$ cat src/rtl/data_sender_pkg.sv
// Shared types and defaults for the req/ack CDC handshake pair (sender and receiver).
package data_sender_pkg;

  typedef enum logic [1:0] {
    ST_IDLE   = 2'd0,
    ST_REQ_HI = 2'd1,
    ST_ACK_LO = 2'd2
  } state_e;

  localparam int DEF_DATA_W      = 4;
  localparam int DEF_SYNC_STAGES = 2;

  // States in which the sender is waiting on the far side's ack.
  function automatic logic is_ack_wait(state_e s);
    return (s == ST_REQ_HI) || (s == ST_ACK_LO);
  endfunction

endpackage

$ cat src/rtl/data_sender_if.sv
// Local producer handshake into the domain-A sender.
// valid/ready: a word moves on any clock edge where valid && ready are both high;
// data is only looked at on that edge, and valid may be held high across several words.
interface data_sender_if #(
  parameter int DATA_W = 4
) ();

  logic              valid;
  logic              ready;
  logic [DATA_W-1:0] data;

  modport master (output valid, output data, input ready);
  modport slave  (input valid, input data, output ready);

endinterface

$ cat src/rtl/cdc_sync_bit.sv
// Multi-flop single-bit synchronizer, async active-low reset to 0.
module cdc_sync_bit #(
  parameter int SYNC_STAGES = 2
) (
  input  logic i_clk,
  input  logic i_rst_n,
  input  logic i_d,
  output logic o_q
);

  logic [SYNC_STAGES-1:0] sync_q;
  logic [SYNC_STAGES-1:0] sync_d;

  always_comb begin
    sync_d = {sync_q[SYNC_STAGES-2:0], i_d};
  end

  always_ff @(posedge i_clk or negedge i_rst_n) begin
    if (!i_rst_n) begin
      sync_q <= '0;
    end else begin
      sync_q <= sync_d;
    end
  end

  assign o_q = sync_q[SYNC_STAGES-1];

endmodule

$ cat src/rtl/data_sender.sv
// Domain-A source of a 4-phase req/ack multi-bit CDC handshake, with ack-wait
// timeout flag and completed-transfer counter.
module data_sender
  import data_sender_pkg::*;
#(
  parameter int DATA_W      = DEF_DATA_W,
  parameter int SYNC_STAGES = DEF_SYNC_STAGES,
  parameter int TIMEOUT_CYC = 1024,
  parameter int CNT_W       = 8
) (
  input  logic              i_clk_a,
  input  logic              i_rst_n,
  data_sender_if.slave      prod,
  output logic              o_data_req,
  output logic [DATA_W-1:0] o_data,
  input  logic              i_data_ack,
  output logic              o_busy,
  output logic              o_timeout,
  input  logic              i_err_clr,
  output logic [CNT_W-1:0]  o_xfer_cnt,
  output state_e            o_dbg_state
);

  // Counter saturates one above the trip value so the flag sets exactly once per wait.
  localparam int WAIT_W = (TIMEOUT_CYC > 0) ? $clog2(TIMEOUT_CYC + 1) : 1;

  state_e              state_q, state_d;
  logic [DATA_W-1:0]   data_q, data_d;
  logic                req_q, req_d;
  logic                timeout_q, timeout_d;
  logic [CNT_W-1:0]    cnt_q, cnt_d;
  logic [WAIT_W-1:0]   wait_q, wait_d;
  logic                ack_s;

  cdc_sync_bit #(.SYNC_STAGES(SYNC_STAGES)) u_ack_sync (
    .i_clk   (i_clk_a),
    .i_rst_n (i_rst_n),
    .i_d     (i_data_ack),
    .o_q     (ack_s)
  );

  always_comb begin
    state_d   = state_q;
    data_d    = data_q;
    req_d     = req_q;
    cnt_d     = cnt_q;
    timeout_d = timeout_q;
    wait_d    = wait_q;
    if (wait_q != WAIT_W'(TIMEOUT_CYC)) begin
      wait_d = wait_q + 1'b1;
    end

    unique case (state_q)
      ST_IDLE: begin
        if (prod.valid) begin
          data_d  = prod.data;
          req_d   = 1'b1;
          wait_d  = '0;
          state_d = ST_REQ_HI;
        end
      end
      ST_REQ_HI: begin
        if (ack_s) begin
          req_d   = 1'b0;
          wait_d  = '0;
          state_d = ST_ACK_LO;
        end
      end
      ST_ACK_LO: begin
        if (!ack_s) begin
          cnt_d   = cnt_q + 1'b1;
          state_d = ST_IDLE;
        end
      end
      default: begin
        req_d   = 1'b0;
        state_d = ST_IDLE;
      end
    endcase

    // A set landing on the same edge as a clear wins.
    if (i_err_clr) begin
      timeout_d = 1'b0;
    end
    if ((TIMEOUT_CYC > 0) && is_ack_wait(state_q) &&
        (wait_q == WAIT_W'(TIMEOUT_CYC - 1))) begin
      timeout_d = 1'b1;
    end
  end

  always_ff @(posedge i_clk_a or negedge i_rst_n) begin
    if (!i_rst_n) begin
      state_q   <= ST_IDLE;
      data_q    <= '0;
      req_q     <= 1'b0;
      timeout_q <= 1'b0;
      cnt_q     <= '0;
      wait_q    <= '0;
    end else begin
      state_q   <= state_d;
      data_q    <= data_d;
      req_q     <= req_d;
      timeout_q <= timeout_d;
      cnt_q     <= cnt_d;
      wait_q    <= wait_d;
    end
  end

  assign prod.ready  = (state_q == ST_IDLE);
  assign o_busy      = (state_q != ST_IDLE);
  assign o_data_req  = req_q;
  assign o_data      = data_q;
  assign o_timeout   = timeout_q;
  assign o_xfer_cnt  = cnt_q;
  assign o_dbg_state = state_q;

  // A still-high ack when a new word is taken means the receiver broke the 4-phase order.
  a_no_stale_ack: assert property (@(posedge i_clk_a) disable iff (!i_rst_n)
    (state_q == ST_IDLE && prod.valid) |-> !ack_s);

endmodule
$ cat src/flat_wrapper.sv
// flat-port wrapper written by rule: the top's interface ports become plain ports
module data_sender_flat import data_sender_pkg::*;
#(
  parameter int DATA_W      = DEF_DATA_W,
  parameter int SYNC_STAGES = DEF_SYNC_STAGES,
  parameter int TIMEOUT_CYC = 1024,
  parameter int CNT_W       = 8
)
  (i_clk_a, i_rst_n, o_data_req, o_data, i_data_ack, o_busy, o_timeout, i_err_clr, o_xfer_cnt, o_dbg_state, prod_valid, prod_data, prod_ready);
  data_sender_if #(.DATA_W(DATA_W)) prod_i ();
  input  logic i_clk_a;
  input  logic i_rst_n;
  output logic o_data_req;
  output logic [DATA_W-1:0] o_data;
  input  logic i_data_ack;
  output logic o_busy;
  output logic o_timeout;
  input  logic i_err_clr;
  output logic [CNT_W-1:0] o_xfer_cnt;
  output state_e o_dbg_state;
  input wire logic [$bits(prod_i.valid)-1:0] prod_valid;
  input wire logic [$bits(prod_i.data)-1:0] prod_data;
  output wire logic [$bits(prod_i.ready)-1:0] prod_ready;
  assign prod_i.valid = prod_valid;
  assign prod_i.data = prod_data;
  assign prod_ready = prod_i.ready;
  data_sender #(.DATA_W(DATA_W), .SYNC_STAGES(SYNC_STAGES), .TIMEOUT_CYC(TIMEOUT_CYC), .CNT_W(CNT_W)) u_core (.i_clk_a(i_clk_a), .i_rst_n(i_rst_n), .prod(prod_i), .o_data_req(o_data_req), .o_data(o_data), .i_data_ack(i_data_ack), .o_busy(o_busy), .o_timeout(o_timeout), .i_err_clr(i_err_clr), .o_xfer_cnt(o_xfer_cnt), .o_dbg_state(o_dbg_state));
endmodule
$ cat config.mk
export PLATFORM = ihp-sg13g2
export DESIGN_NAME = data_sender_flat
export DESIGN_NICKNAME = d
export VERILOG_FILES = /design/src/rtl/data_sender_pkg.sv /design/src/rtl/data_sender_if.sv /design/src/rtl/cdc_sync_bit.sv /design/src/rtl/data_sender.sv /design/src/flat_wrapper.sv
export SDC_FILE = /design/constraint.sdc
export NUM_CORES = 1
export LEC_CHECK = 0
export BUFFER_PORTS_ARGS = -buffer_cell sg13g2_buf_4
export CORE_MARGIN = 20
export CORE_UTILIZATION = 58
export DETAILED_ROUTE_END_ITERATION = 6
export PLACE_DENSITY_LB_ADDON = 0.15
export SLEW_MARGIN = 20
export SYNTH_ARGS = -nofsm -noshare
export SYNTH_HDL_FRONTEND = slang
export SYNTH_HIERARCHICAL = 1
export SYNTH_SLANG_ARGS = --single-unit
$ cat constraint.sdc
create_clock -name i_clk_a -period 1.8 [get_ports i_clk_a]
set_clock_uncertainty 0.1 [all_clocks]
set_input_delay 0.18 -clock i_clk_a [delete_from_list [all_inputs] [get_ports i_clk_a]]
set_output_delay 0.18 -clock i_clk_a [all_outputs]
set_load 0.01 [all_outputs]
Yosys cells after proc, flatten, opt, wreduce, memory -nomap -nowiden

Cells that the tools add are included.

Flip-flop bits (word level): 29
Output and inout port bits: 18

Add/sub/neg operators: 2
Eq/ne operators: 7
Muxes and demuxes: 13
Bitwise operators: 2
Reductions and logical operators: 9

Operators with widths:

| operator              | count |
|---|---|
| $mux 11               | 3 |
| $pmux 11 s2           | 1 |
| $add 11x1->11 const B | 1 |
| $eq 11x10->1 const B  | 1 |
| $ne 11x11->1 const B  | 1 |
| $add 8x1->8 const B   | 1 |
| $mux 2                | 3 |
| $ne 2x2->1 const B    | 3 |
| $pmux 2 s3            | 1 |
| $reduce_and 3->1      | 2 |
| $mux 1                | 4 |
| $reduce_and 2->1      | 2 |
| $reduce_bool 2->1     | 2 |
| $pmux 1 s3            | 1 |
| $eq 2x1->1 const B    | 1 |
| $eq 2x2->1 const B    | 1 |
| $logic_not 2->1       | 1 |
| $not 1->1             | 2 |
| $logic_and 1x1->1     | 1 |
| $logic_or 1x1->1      | 1 |

Logic depth before layout (Yosys ltp)

Gate-level depths: netlist (run 1).

Depth after elaboration: 4
Depth in mapped cells: 6

Hierarchy

Netlist (run 1), hierarchy kept.

By module, submodules not included:

| module       | instances | cells an instance | area an instance (µm²) | sequential area each (µm²) |
|---|---|---|---|---|
| data_sender  | 1         | 120               | 2366.0                 | 1322.7 |
| cdc_sync_bit | 1         | 2                 | 98.0                   | 98.0 |

Worst setup path after synthesis (run 1)

No wires, ideal clock.

Path kind: register -> register
Start: register u_core.wait_q[0]
End: register u_core.wait_q[10]
Library setup time: 0.122 ns
Data arrival time: 0.790 ns
Data required time: 1.578 ns
Slack: 0.788 ns
Cell stages (with the launch flop): 4
Path buffers: 0
Cell sequence: dfrbpq_1 nand4_1 nor4_2 mux2_1

Cells in the longest elaborated chain, start to end: 4
Elaborated cells between the ends (all ways): 6
Classes of those cells: add/sub (1); eq/ne (1); mux (4)

Ends and longest elaborated chain:

| item                                                 | RTL line                             | RTL |
|---|---|---|
| from (decl)                                          | data_sender.sv:32                    | `logic [WAIT_W-1:0] wait_q, wait_d;` |
| from (signal assigned)                               | data_sender.sv:105                   | `wait_q <= wait_d;` |
| $add 11x1->11 / $ne 11x11->1 (equally long branches) | data_sender.sv:50, data_sender.sv:49 |  |
| $mux 11 *                                            | data_sender.sv:49                    | `if (wait_q != WAIT_W'(TIMEOUT_CYC)) begin` |
| $mux 11 (on tied branches)                           | data_sender.sv:63, data_sender.sv:55 |  |
| $pmux 11 s2 *                                        | data_sender.sv:53                    | `unique case (state_q)` |
| via u_core.wait_d[10]                                | data_sender.sv:32                    |  |

Mark *: on every way through the listed nets, which the timed path passes. The rest lies on a longest branch.
A chain may end at the register's enable or synchronous reset.

Worst setup path in the final report (run 1)

Same ends and word-level chain as after synthesis.

==> results of run 1 <==
[cell usage in the layout, fill, tap and decap left out]
cell type / n
inv_1: 12
nor2b_1: 2
nor4_1: 2
nand4_1: 6
buf_2: 9
and4_1: 4
nand2_1: 3
a21o_1: 1
nand2_2: 1
o21ai_1: 3
nor3_2: 1
nor3_1: 1
and2_1: 3
buf_1: 6
xnor2_1: 9
nor2b_2: 2
nand3_1: 5
a21oi_1: 14
nand3b_1: 2
or2_1: 1
nand2b_1: 2
mux2_1: 9
nor2_1: 5
xor2_1: 3
nor4_2: 1
dfrbpq_1: 29
dlygate4sd3_1: 1
buf_4: 26
[how the worst max path moves through the flow]
| stage | cells past startpoint | start | to | slack, ns |
|---|---|---|---|---|
| floorplan | 3 | u_core/wait_q[0]$_DFF_PN0_ | u_core/wait_q[10]$_DFF_PN0_ | 0.79 |
| global placement | 3 | u_core/wait_q[0]$_DFF_PN0_ | u_core/wait_q[10]$_DFF_PN0_ | 0.74 |
| detailed placement | 3 | u_core/wait_q[0]$_DFF_PN0_ | u_core/wait_q[10]$_DFF_PN0_ | 0.67 |
| CTS | 3 | u_core/wait_q[0]$_DFF_PN0_ | u_core/wait_q[10]$_DFF_PN0_ | 0.66 |
| global route | 4 | u_core/o_dbg_state[0]$_DFFE_PN0P_ | prod_ready | 0.58 |
| finish | 3 | u_core/wait_q[0]$_DFF_PN0_ | u_core/wait_q[10]$_DFF_PN0_ | 0.64 |
[routing by layer]
layer	GRT usage (%)	routed length, um	up-vias
Metal2	15.22	2213	447
Metal3	7.935	1775	25
Metal5	0	0	-
Metal4	0	94	0
Metal1	-	-	525
[critical path, stage by stage (launching register included)]
cell	delay (ns)
dfrbpq_1	0.26
nand4_1	0.28
nor4_2	0.21
mux2_1	0.20
[logic make-up after synthesis]
logic type      count (synthesis)
simple gates                   41
flops                          29
buf+inv                        13
mux                             9
xor+xnor                       12
compound gates                 18
[final cells by class]
type | count | share of cell area, %
clock buffers | 9 | 2.778
clock inverters | 3 | 0.5556
inverters | 9 | 1.667
multi-input cells | 80 | 31.79
flip-flops and latches | 29 | 48.33
repair buffers | 33 | 14.88
[cell usage after synthesis]
library cell / count
nor3_2: 1
nand2_1: 3
nand2_2: 1
mux2_1: 9
inv_1: 9
and4_1: 4
nand3_1: 5
nand4_1: 6
a21oi_1: 14
a21o_1: 1
nor2b_2: 2
or2_1: 1
nor4_1: 2
xnor2_1: 9
nor2b_1: 2
dfrbpq_1: 29
nand2b_1: 2
nor2_1: 5
buf_1: 1
nor4_2: 1
and2_1: 3
xor2_1: 3
nand3b_1: 2
buf_8: 1
o21ai_1: 3
nor3_1: 1
buf_4: 2
[sequential cells by signal, summed over array words and instances, names as in the netlist]
signal,count
u_core/wait_q,11
u_core/o_xfer_cnt,8
u_core/o_data_req,1
u_core/o_dbg_state,2
u_core/u_ack_sync/sync_q,2
u_core/o_timeout,1
u_core/o_data,4
[repair_timing]
action,4_1_cts,5_1_grt
setup buffers,0,0
hold buffers,1,0
endpoints found under the hold margin,1,0
[power groups by stage]
stage | Clock [mW] | Sequential, mW | Combinational (mW)
finish | 0.246 | 1.17 | 0.469
global route | 0.280 | 1.18 | 0.512
CTS | 0.250 | 1.17 | 0.480
detailed placement | 0 | 1.18 | 0.473
global placement | 0 | 1.17 | 0.461
floorplan | 0 | 1.18 | 0.250
==> metrics.cfg, run 1 <==
[placement]
dpl.hpwl_mm = 3.183
portBuffers = 26
gp_congestion = 0.4819
placedCellCount = 150
pre_cts_ws_ns = 0.6702
placed_area_um2 = 2825

[floorplan]
dieArea_um2 = 11060
num_rows = 16
ios = 27
die_w_um = 105.2
core-area_um2 = 3919
tap_cells = 0
die_h_um = 105.2
start_util_pct = 62.87

[layout]
fin_cells = 163
final_cell_area_um2 = 2939
diodes = 0
nets = 171
final-seq-area_um2 = 1421
fillerInstances = 163
drive_gt1_share_pct = 24.54
area_delta_synth_final_pct = 19.29
fin_util_pct = 75.00
multiInputGateArea_um2 = 934.4

[worst_setup_path]
worstPathMaxFanout = 6
r2r_slack_ns = 0.64
endpoint_kind = flip-flop
crit_type = flip-flop to flip-flop
r2r-start = u_core/wait_q[0]$_DFF_PN0_
ff2ff_path_depth = 3
r2r-end = u_core/wait_q[10]$_DFF_PN0_
crit_arrival_ns = 1.17
cp.required_ns = 1.81
crit_path_start_kind = flip-flop

[power]
p_sw_uw = 445.2
finalPower_mw = 1.884
power.share.clock_pct = 13.1
power_frac_seq_pct = 62.1
power.leakage_nw = 81.25
powerDensity_nw_per_um2 = 640.8
swShare_pct = 23.64
p_comb_share_pct = 24.9
power.internal_mw = 1.438
vdd_ir_drop_max_mv = 6.214

[synthesis]
yosys.area.top_type = dfrbpq_1
synth.top_cell.area_share_pct = 57.66
netlist-cell-type-count = 27
synth_compound_area_share_pct = 6.775
syn_inst = 122
synthXorXnorAreaFrac_pct = 7.069
synthMuxAreaShare_pct = 6.627
yosys.area_share.simple_pct = 17.45
syn_nets = 131
synth_comb_area_leader = simple AND/OR/NAND/NOR gates
synth_area_per_cell_um2 = 20.20
yosys_warnings = 5
synth_area_um2 = 2464
synth_area_leaders = dfrbpq_1 58%, mux2_1 6.6%, xnor2_1 5.3%, a21oi_1 5.2%, nand4_1 2.7%
ys_ff_latch = 29
seq_area_frac_synth_pct = 57.66

[timing]
timing.hold.ws_ns = 0.05856
rsz0062_at_grt = false
drv_slew = 0
post-route-period-util_pct = 64.44
tightestPinTransition_ns = 0.2729
setup_viol = 0
drv_fanout = 0
post-route-min-period_ns = 1.160
setup-tns-final_ns = 0
hold_violations = 0
fmax_ghz = 0.8621
worst_slack_ns = 0.6401
max_slew_margin_pct = 89.12

[drt]
drc = 0
via_per_inst = 6.117
wl_mm = 4.082
first_pass_iters = 4
wl_per_cell_um = 25.04
ant_nets = 0
num_vias = 997
drt_iter0_markers = 58

[worst_hold_path]
min_from = prod_data[0]
hold_path_end = u_core/o_data[0]$_DFFE_PN0P_
min_path_cells = 2
hp-class = input port to flip-flop

[cts]
cts_buffers = 9
cts_root_buf = buf_2
htree_levels = 3
cts_sinks = 29
post_cts_resized = 0
cts_buffer_depth = 2
cts_tree = done
clk_pin_slew_ns = 0.05
clock_latency_ns = 0.22

[grt]
grt_use_total_pct = 5.537
overflow = 0
grt_pass1_wl_mm = 6.487
grt_pass1_vias = 1024
grt_max_degree = 9
antenna_found_initial = 0

[job]
maxCapViolations = 0

[run_status]
status = complete, no violations

No activity file was read; power rests on OpenSTA's default activity.
==> inputs of run 2 (changes only) <==
CORE_UTILIZATION = 49   (was 58)
clock period = 1.05 ns   (was 1.8 ns; I/O delays follow)
==> metrics.cfg, run 2 (synthesized netlist as in run 1, its figures left out) <==
[run_status]
status = complete, no violations

[layout]
final-seq-area_um2 = 1422  ; +0.13%
largest_register_ffs = 11  ; unchanged
multiInputGateArea_um2 = 936.2  ; +0.19%
fin_util_pct = 66.55  ; -8.4 points
fin_cells = 183  ; +12%
fillerInstances = 237  ; +45%
layout_commonest_cell = buf_4
layout_common_cells = 35 x buf_4, 28 x dfrbpq_1, 18 x buf_1, 14 x a21oi_1, 12 x inv_1
nets = 191  ; +12%
area_delta_synth_final_pct = 29.68
diodes = 0  ; unchanged
drive_gt1_share_pct = 24.04  ; -0.50 points
final_cell_area_um2 = 3195  ; +8.7%
largest_register = u_core/wait_q

[cts]
cts_buffers = 9  ; unchanged
cts_sinks = 29  ; unchanged
htree_levels = 3  ; unchanged
cts_tree = done
clock_latency_ns = 0.21  ; about the same
cts_root_buf = buf_4
clk_pin_slew_ns = 0.04  ; about the same
cts_buffer_depth = 2  ; unchanged

[power]
power.internal_mw = 2.664  ; +85%
p_comb_share_pct = 26.1  ; +1.2 points
power.leakage_nw = 122.5  ; +51%
swShare_pct = 22.28  ; -1.4 points
powerDensity_nw_per_um2 = 1073  ; +67%
vdd_ir_drop_max_mv = 8.221  ; +32%
p_sw_uw = 763.9  ; +72%
power.share.clock_pct = 16.9  ; +3.8 points
power_frac_seq_pct = 57.0  ; -5.1 points

[worst_setup_path]
crit_arrival_ns = 1.00  ; -0.17 ns
endpoint_kind = flip-flop
cp_num_buf_inv = 1  ; +1
r2r-end = u_core/wait_q[10]$_DFF_PN0_
max_stage_delay_ns = 0.21  ; -0.07 ns
r2r_slack_ns = 0.05  ; -0.59 ns
slowest_stage = dfrbpq_1
ff2ff_path_depth = 4  ; +1
cp.required_ns = 1.05  ; -0.76 ns
path_delay_family = simple AND/OR/NAND/NOR gates
startpoint = u_core/wait_q[7]$_DFF_PN0_
path_cells = nand4_1, buf_2, nor4_2, mux2_1
r2r-start = u_core/wait_q[7]$_DFF_PN0_
crit_type = flip-flop to flip-flop
worstPathMaxFanout = 4  ; -2
crit_path_start_kind = flip-flop

[drt]
via_per_inst = 5.760  ; -5.8%
drc = 0  ; unchanged
first_pass_iters = 4  ; unchanged
ant_nets = 0  ; unchanged
wl_per_cell_um = 21.39  ; -15%
wl_mm = 3.915  ; -4.1%
num_vias = 1054  ; +5.7%
drt_iter0_markers = 30  ; -48%

[grt]
antenna_found_initial = 0  ; unchanged
grt_max_degree = 9  ; unchanged
overflow = 0  ; unchanged
grt_pass1_vias = 1068  ; +4.3%
grt_use_total_pct = 4.852  ; -0.68 points
grt_pass1_wl_mm = 6.436  ; -0.79%

[timing]
drv_fanout = 0  ; unchanged
setup_viol = 0  ; unchanged
hold_violations = 0  ; unchanged
timing.hold.ws_ns = 0.03814  ; -0.02042 ns
tightestPinTransition_ns = 0.2173  ; -0.05560 ns
max_slew_margin_pct = 91.34  ; +2.2 points
fmax_ghz = 0.9984  ; +16%
post-route-period-util_pct = 95.39  ; +31 points
drv_slew = 0  ; unchanged
post-route-min-period_ns = 1.002  ; -0.1583 ns

[floorplan]
die_w_um = 110.9  ; +5.4%
dieArea_um2 = 12300  ; +11%
start_util_pct = 51.32  ; -12 points
core-area_um2 = 4801  ; +23%
ios = 27  ; unchanged
die_h_um = 110.9  ; +5.4%
tap_cells = 0  ; unchanged
num_rows = 18  ; +2

[job]
maxCapViolations = 0  ; unchanged

[worst_hold_path]
hold_path_end = u_core/o_data_req$_DFFE_PN0P_
hp-class = input port to flip-flop
min_from = prod_valid
min_path_cells = 3  ; +1

[placement]
gp_congestion = 0.5040  ; +4.6%
portBuffers = 26  ; unchanged
placed_area_um2 = 2914  ; +3.1%
placedCellCount = 162  ; +8.0%
dpl.hpwl_mm = 3.034  ; -4.7%

run 2: power by group through the flow:
stage	clock network [mW]	registers [mW]	logic (mW)
2_1_floorplan	0	2.02	0.429
3_3_place_gp	0	1.96	0.886
3_5_place_dp	0	1.97	0.892
4_1_cts	0.594	1.95	0.916
5_1_grt	0.638	1.98	0.982
6_report	0.579	1.96	0.893
run 2: worst max path at each step:
stage / to / slack (ns) / cells past startpoint
2_1_floorplan: u_core/wait_q[10]$_DFF_PN0_ / 0.04 / 3
3_3_place_gp: u_core/wait_q[10]$_DFF_PN0_ / 0.07 / 3
3_5_place_dp: u_core/wait_q[10]$_DFF_PN0_ / 0.03 / 3
4_1_cts: u_core/wait_q[10]$_DFF_PN0_ / 0.02 / 3
5_1_grt: u_core/wait_q[10]$_DFF_PN0_ / -0.02 / 4
6_report: u_core/wait_q[10]$_DFF_PN0_ / 0.05 / 4
run 2: cell type report:
cell class / count / area share (%)
Clock buffer: 9 / 4.089
Sequential cell: 29 / 44.52
Clock inverter: 3 / 0.5111
Timing Repair Buffer: 53 / 20.05
Multi-Input combinational cell: 80 / 29.30
Inverter: 9 / 1.533
run 2: worst min-delay path: stages:
cell     delay [ns]
buf_4          0.07
a21oi_1        0.08
o21ai_1        0.06
run 2: per-layer routing:
metal | up-vias | wire length [um] | GRT usage [%]
Metal1 | 570 | - | -
Metal2 | 467 | 2080 | 12.53
Metal3 | 17 | 1771 | 7.537
Metal4 | 0 | 63 | 0
Metal5 | - | 0 | 0
run 2: what timing repair did:
action	4_1_cts	5_1_grt
endpoints found under the hold margin	9	0
setup buffers	0	2
resized for setup	0	2
hold buffers	7	0
endpoints found under the setup margin	0	3
run 2: through the flow:
step | TNS (ns) | total power [mW] | setup slack [ns]
after detailed placement | 0 | 2.861 | 0.02616
final | 0 | 3.428 | 0.04844
after global routing | -0.01663 | 3.600 | -0.01663
after CTS | 0 | 3.465 | 0.02025
after global placement | 0 | 2.846 | 0.06583
after floorplan | 0 | 2.449 | 0.03818
==> inputs of run 3 (changes only) <==
CORE_MARGIN = 25   (was 20)
==> metrics.cfg, run 3 (synthesized netlist as in run 1, its figures left out) <==
[floorplan]
ios = 27  ; unchanged
core-area_um2 = 4768  ; -0.68%
die_h_um = 120.9  ; +9.0%
start_util_pct = 51.67  ; +0.35 points
num_rows = 18  ; unchanged
tap_cells = 0  ; unchanged
die_w_um = 120.9  ; +9.0%
dieArea_um2 = 14620  ; +19%

[layout]
fin_cells = 182  ; -0.55%
area_delta_synth_final_pct = 29.60  ; about the same
largest_register = u_core/wait_q
final_cell_area_um2 = 3193  ; about the same
diodes = 0  ; unchanged
fin_util_pct = 66.97  ; +0.42 points
nets = 190  ; -0.52%
final-seq-area_um2 = 1426  ; +0.26%
fillerInstances = 227  ; -4.2%
largest_register_ffs = 11  ; unchanged
layout_commonest_cell = buf_4
multiInputGateArea_um2 = 934.4  ; -0.19%
layout_common_cells = 35 x buf_4, 26 x dfrbpq_1, 15 x buf_1, 14 x a21oi_1, 12 x inv_1
drive_gt1_share_pct = 25.82  ; +1.8 points

[timing]
post-route-min-period_ns = 1.000  ; -0.001248 ns
max_slew_margin_pct = 91.56  ; +0.22 points
drv_fanout = 0  ; unchanged
worst_slack_ns = 0.04969  ; +0.001248 ns
drv_slew = 0  ; unchanged
hold_violations = 0  ; unchanged
tightestPinTransition_ns = 0.2117  ; -0.005525 ns
post-route-period-util_pct = 95.27  ; -0.12 points
setup-tns-final_ns = 0  ; unchanged
timing.hold.ws_ns = 0.02471  ; -0.01342 ns
rsz0062_at_grt = true
fmax_ghz = 0.9997  ; +0.12%
setup_viol = 0  ; unchanged

[power]
power.share.clock_pct = 17.0  ; about the same
p_comb_share_pct = 25.9  ; -0.2 points
power.leakage_nw = 122.2  ; -0.23%
power_frac_seq_pct = 57.1  ; about the same
p_sw_uw = 796.5  ; +4.3%
vdd_ir_drop_max_mv = 6.241  ; -24%
powerDensity_nw_per_um2 = 1082  ; +0.81%
swShare_pct = 23.06  ; +0.78 points
finalPower_mw = 3.454  ; +0.75%
power.internal_mw = 2.657  ; -0.26%

[drt]
first_pass_iters = 4  ; unchanged
wl_mm = 4.433  ; +13%
wl_metal2_mm = 2.326  ; +12%
drc = 0  ; unchanged
metal3_length_mm = 2.075  ; +17%
num_vias = 1097  ; +4.1%
ant_nets = 0  ; unchanged
drt_iter0_markers = 48  ; +60%
wl_per_cell_um = 24.36  ; +14%
via_per_inst = 6.027  ; +4.7%
wl_metal4_um = 31  ; -51%

[grt]
antenna_found_initial = 0  ; unchanged
grt_use_total_pct = 4.617  ; -0.24 points
grt_pass1_vias = 1146  ; +7.3%
grt_max_degree = 9  ; unchanged
grt_pass1_wl_mm = 7.185  ; +12%
overflow = 0  ; unchanged

[worst_setup_path]
crit_arrival_ns = 0.99  ; about the same
cp.required_ns = 1.04  ; about the same
crit_path_end = u_core/o_xfer_cnt[7]$_DFFE_PN0P_
startpoint = u_core/o_dbg_state[1]$_DFFE_PN0P_
slowest_stage = dfrbpq_1
r2r-start = u_core/o_dbg_state[1]$_DFFE_PN0P_
max_stage_delay_ns = 0.25  ; +0.04 ns
ff2ff_path_depth = 3  ; -1
endpoint_kind = flip-flop
crit_path_start_kind = flip-flop
crit_type = flip-flop to flip-flop
path_cells = nor2b_2, and4_1, xor2_1
r2r-end = u_core/o_xfer_cnt[7]$_DFFE_PN0P_
worstPathMaxFanout = 8  ; +4
r2r_slack_ns = 0.05  ; about the same

[cts]
cts_buffer_depth = 2  ; unchanged
cts_root_buf = buf_4
cts_sinks = 29  ; unchanged
clk_pin_slew_ns = 0.04  ; about the same
clock_latency_ns = 0.21  ; about the same
cts_tree = done
htree_levels = 3  ; unchanged
cts_buffers = 9  ; unchanged

[placement]
placedCellCount = 160  ; -1.2%
dpl.hpwl_mm = 3.308  ; +9.0%
placed_area_um2 = 2903  ; -0.37%
portBuffers = 26  ; unchanged
pre_cts_ws_ns = 0.02568  ; -0.0004772 ns
gp_congestion = 0.5260  ; +4.4%

[worst_hold_path]
hp-class = input port to flip-flop

[run_status]
status = complete, no violations

[job]
maxCapViolations = 0  ; unchanged

run 3: changes by cell type in the layout (fill, tap and decap cells not counted):
cell and delta:
and4_1 +1, and4_2 -1, buf_1 -3, buf_2 +2, dfrbpq_1 -2, dfrbpq_2 +2
run 3: layout make-up:
| cell class | instances | share of cell area, % |
|---|---|---|
| repair buffers | 52 | 19.94 |
| flip-flops and latches | 29 | 44.66 |
| multi-input cells | 80 | 29.26 |
| clock buffers | 9 | 4.091 |
| clock inverters | 3 | 0.5114 |
| inverters | 9 | 1.534 |
run 3: worst min-delay path by stage:
| stage | startpoint | end | slack [ns] | depth (start not counted) |
|---|---|---|---|---|
| finish | prod_valid | u_core/o_data_req$_DFFE_PN0P_ | 0.02 | 3 |
| global placement | u_core/u_ack_sync/sync_q[0]$_DFF_PN0_ | u_core/u_ack_sync/sync_q[1]$_DFF_PN0_ | 0.08 | 0 |
| floorplan | i_data_ack | u_core/u_ack_sync/sync_q[0]$_DFF_PN0_ | 0.04 | 0 |
| detailed placement | u_core/u_ack_sync/sync_q[0]$_DFF_PN0_ | u_core/u_ack_sync/sync_q[1]$_DFF_PN0_ | 0.09 | 0 |
| global route | prod_valid | u_core/o_data_req$_DFFE_PN0P_ | 0.02 | 3 |
| CTS | prod_valid | u_core/o_data_req$_DFFE_PN0P_ | 0.02 | 3 |
run 3: layer usage:
layer	vias to the layer above	track usage, %	part of all wire (%)
Metal5	-	0	0
Metal4	0	0	0.70
Metal3	10	7.488	47
Metal2	516	11.43	52
Metal1	571	-	-
run 3: power groups by stage:
stage | clock [mW] | combinational, mW | sequential, mW
floorplan | 0 | 0.429 | 2.02
global placement | 0 | 0.862 | 1.97
detailed placement | 0 | 0.878 | 1.99
CTS | 0.602 | 0.906 | 1.97
global route | 0.647 | 0.985 | 2.00
finish | 0.588 | 0.894 | 1.97
run 3: timing repair:
action / 4_1_cts / 5_1_grt
setup buffers: 0 / 3
setup endpoints to repair: 0 / 5
resized for setup: 0 / 3
hold endpoints to repair: 8 / 0
hold buffers: 7 / 0
run 3: critical path, delay by kind of cell, from the launching register on:
kind	cells	cell delay [ns]
AND/OR/NAND/NOR	2	0.44
flip-flops	1	0.25
XOR/XNOR	1	0.10
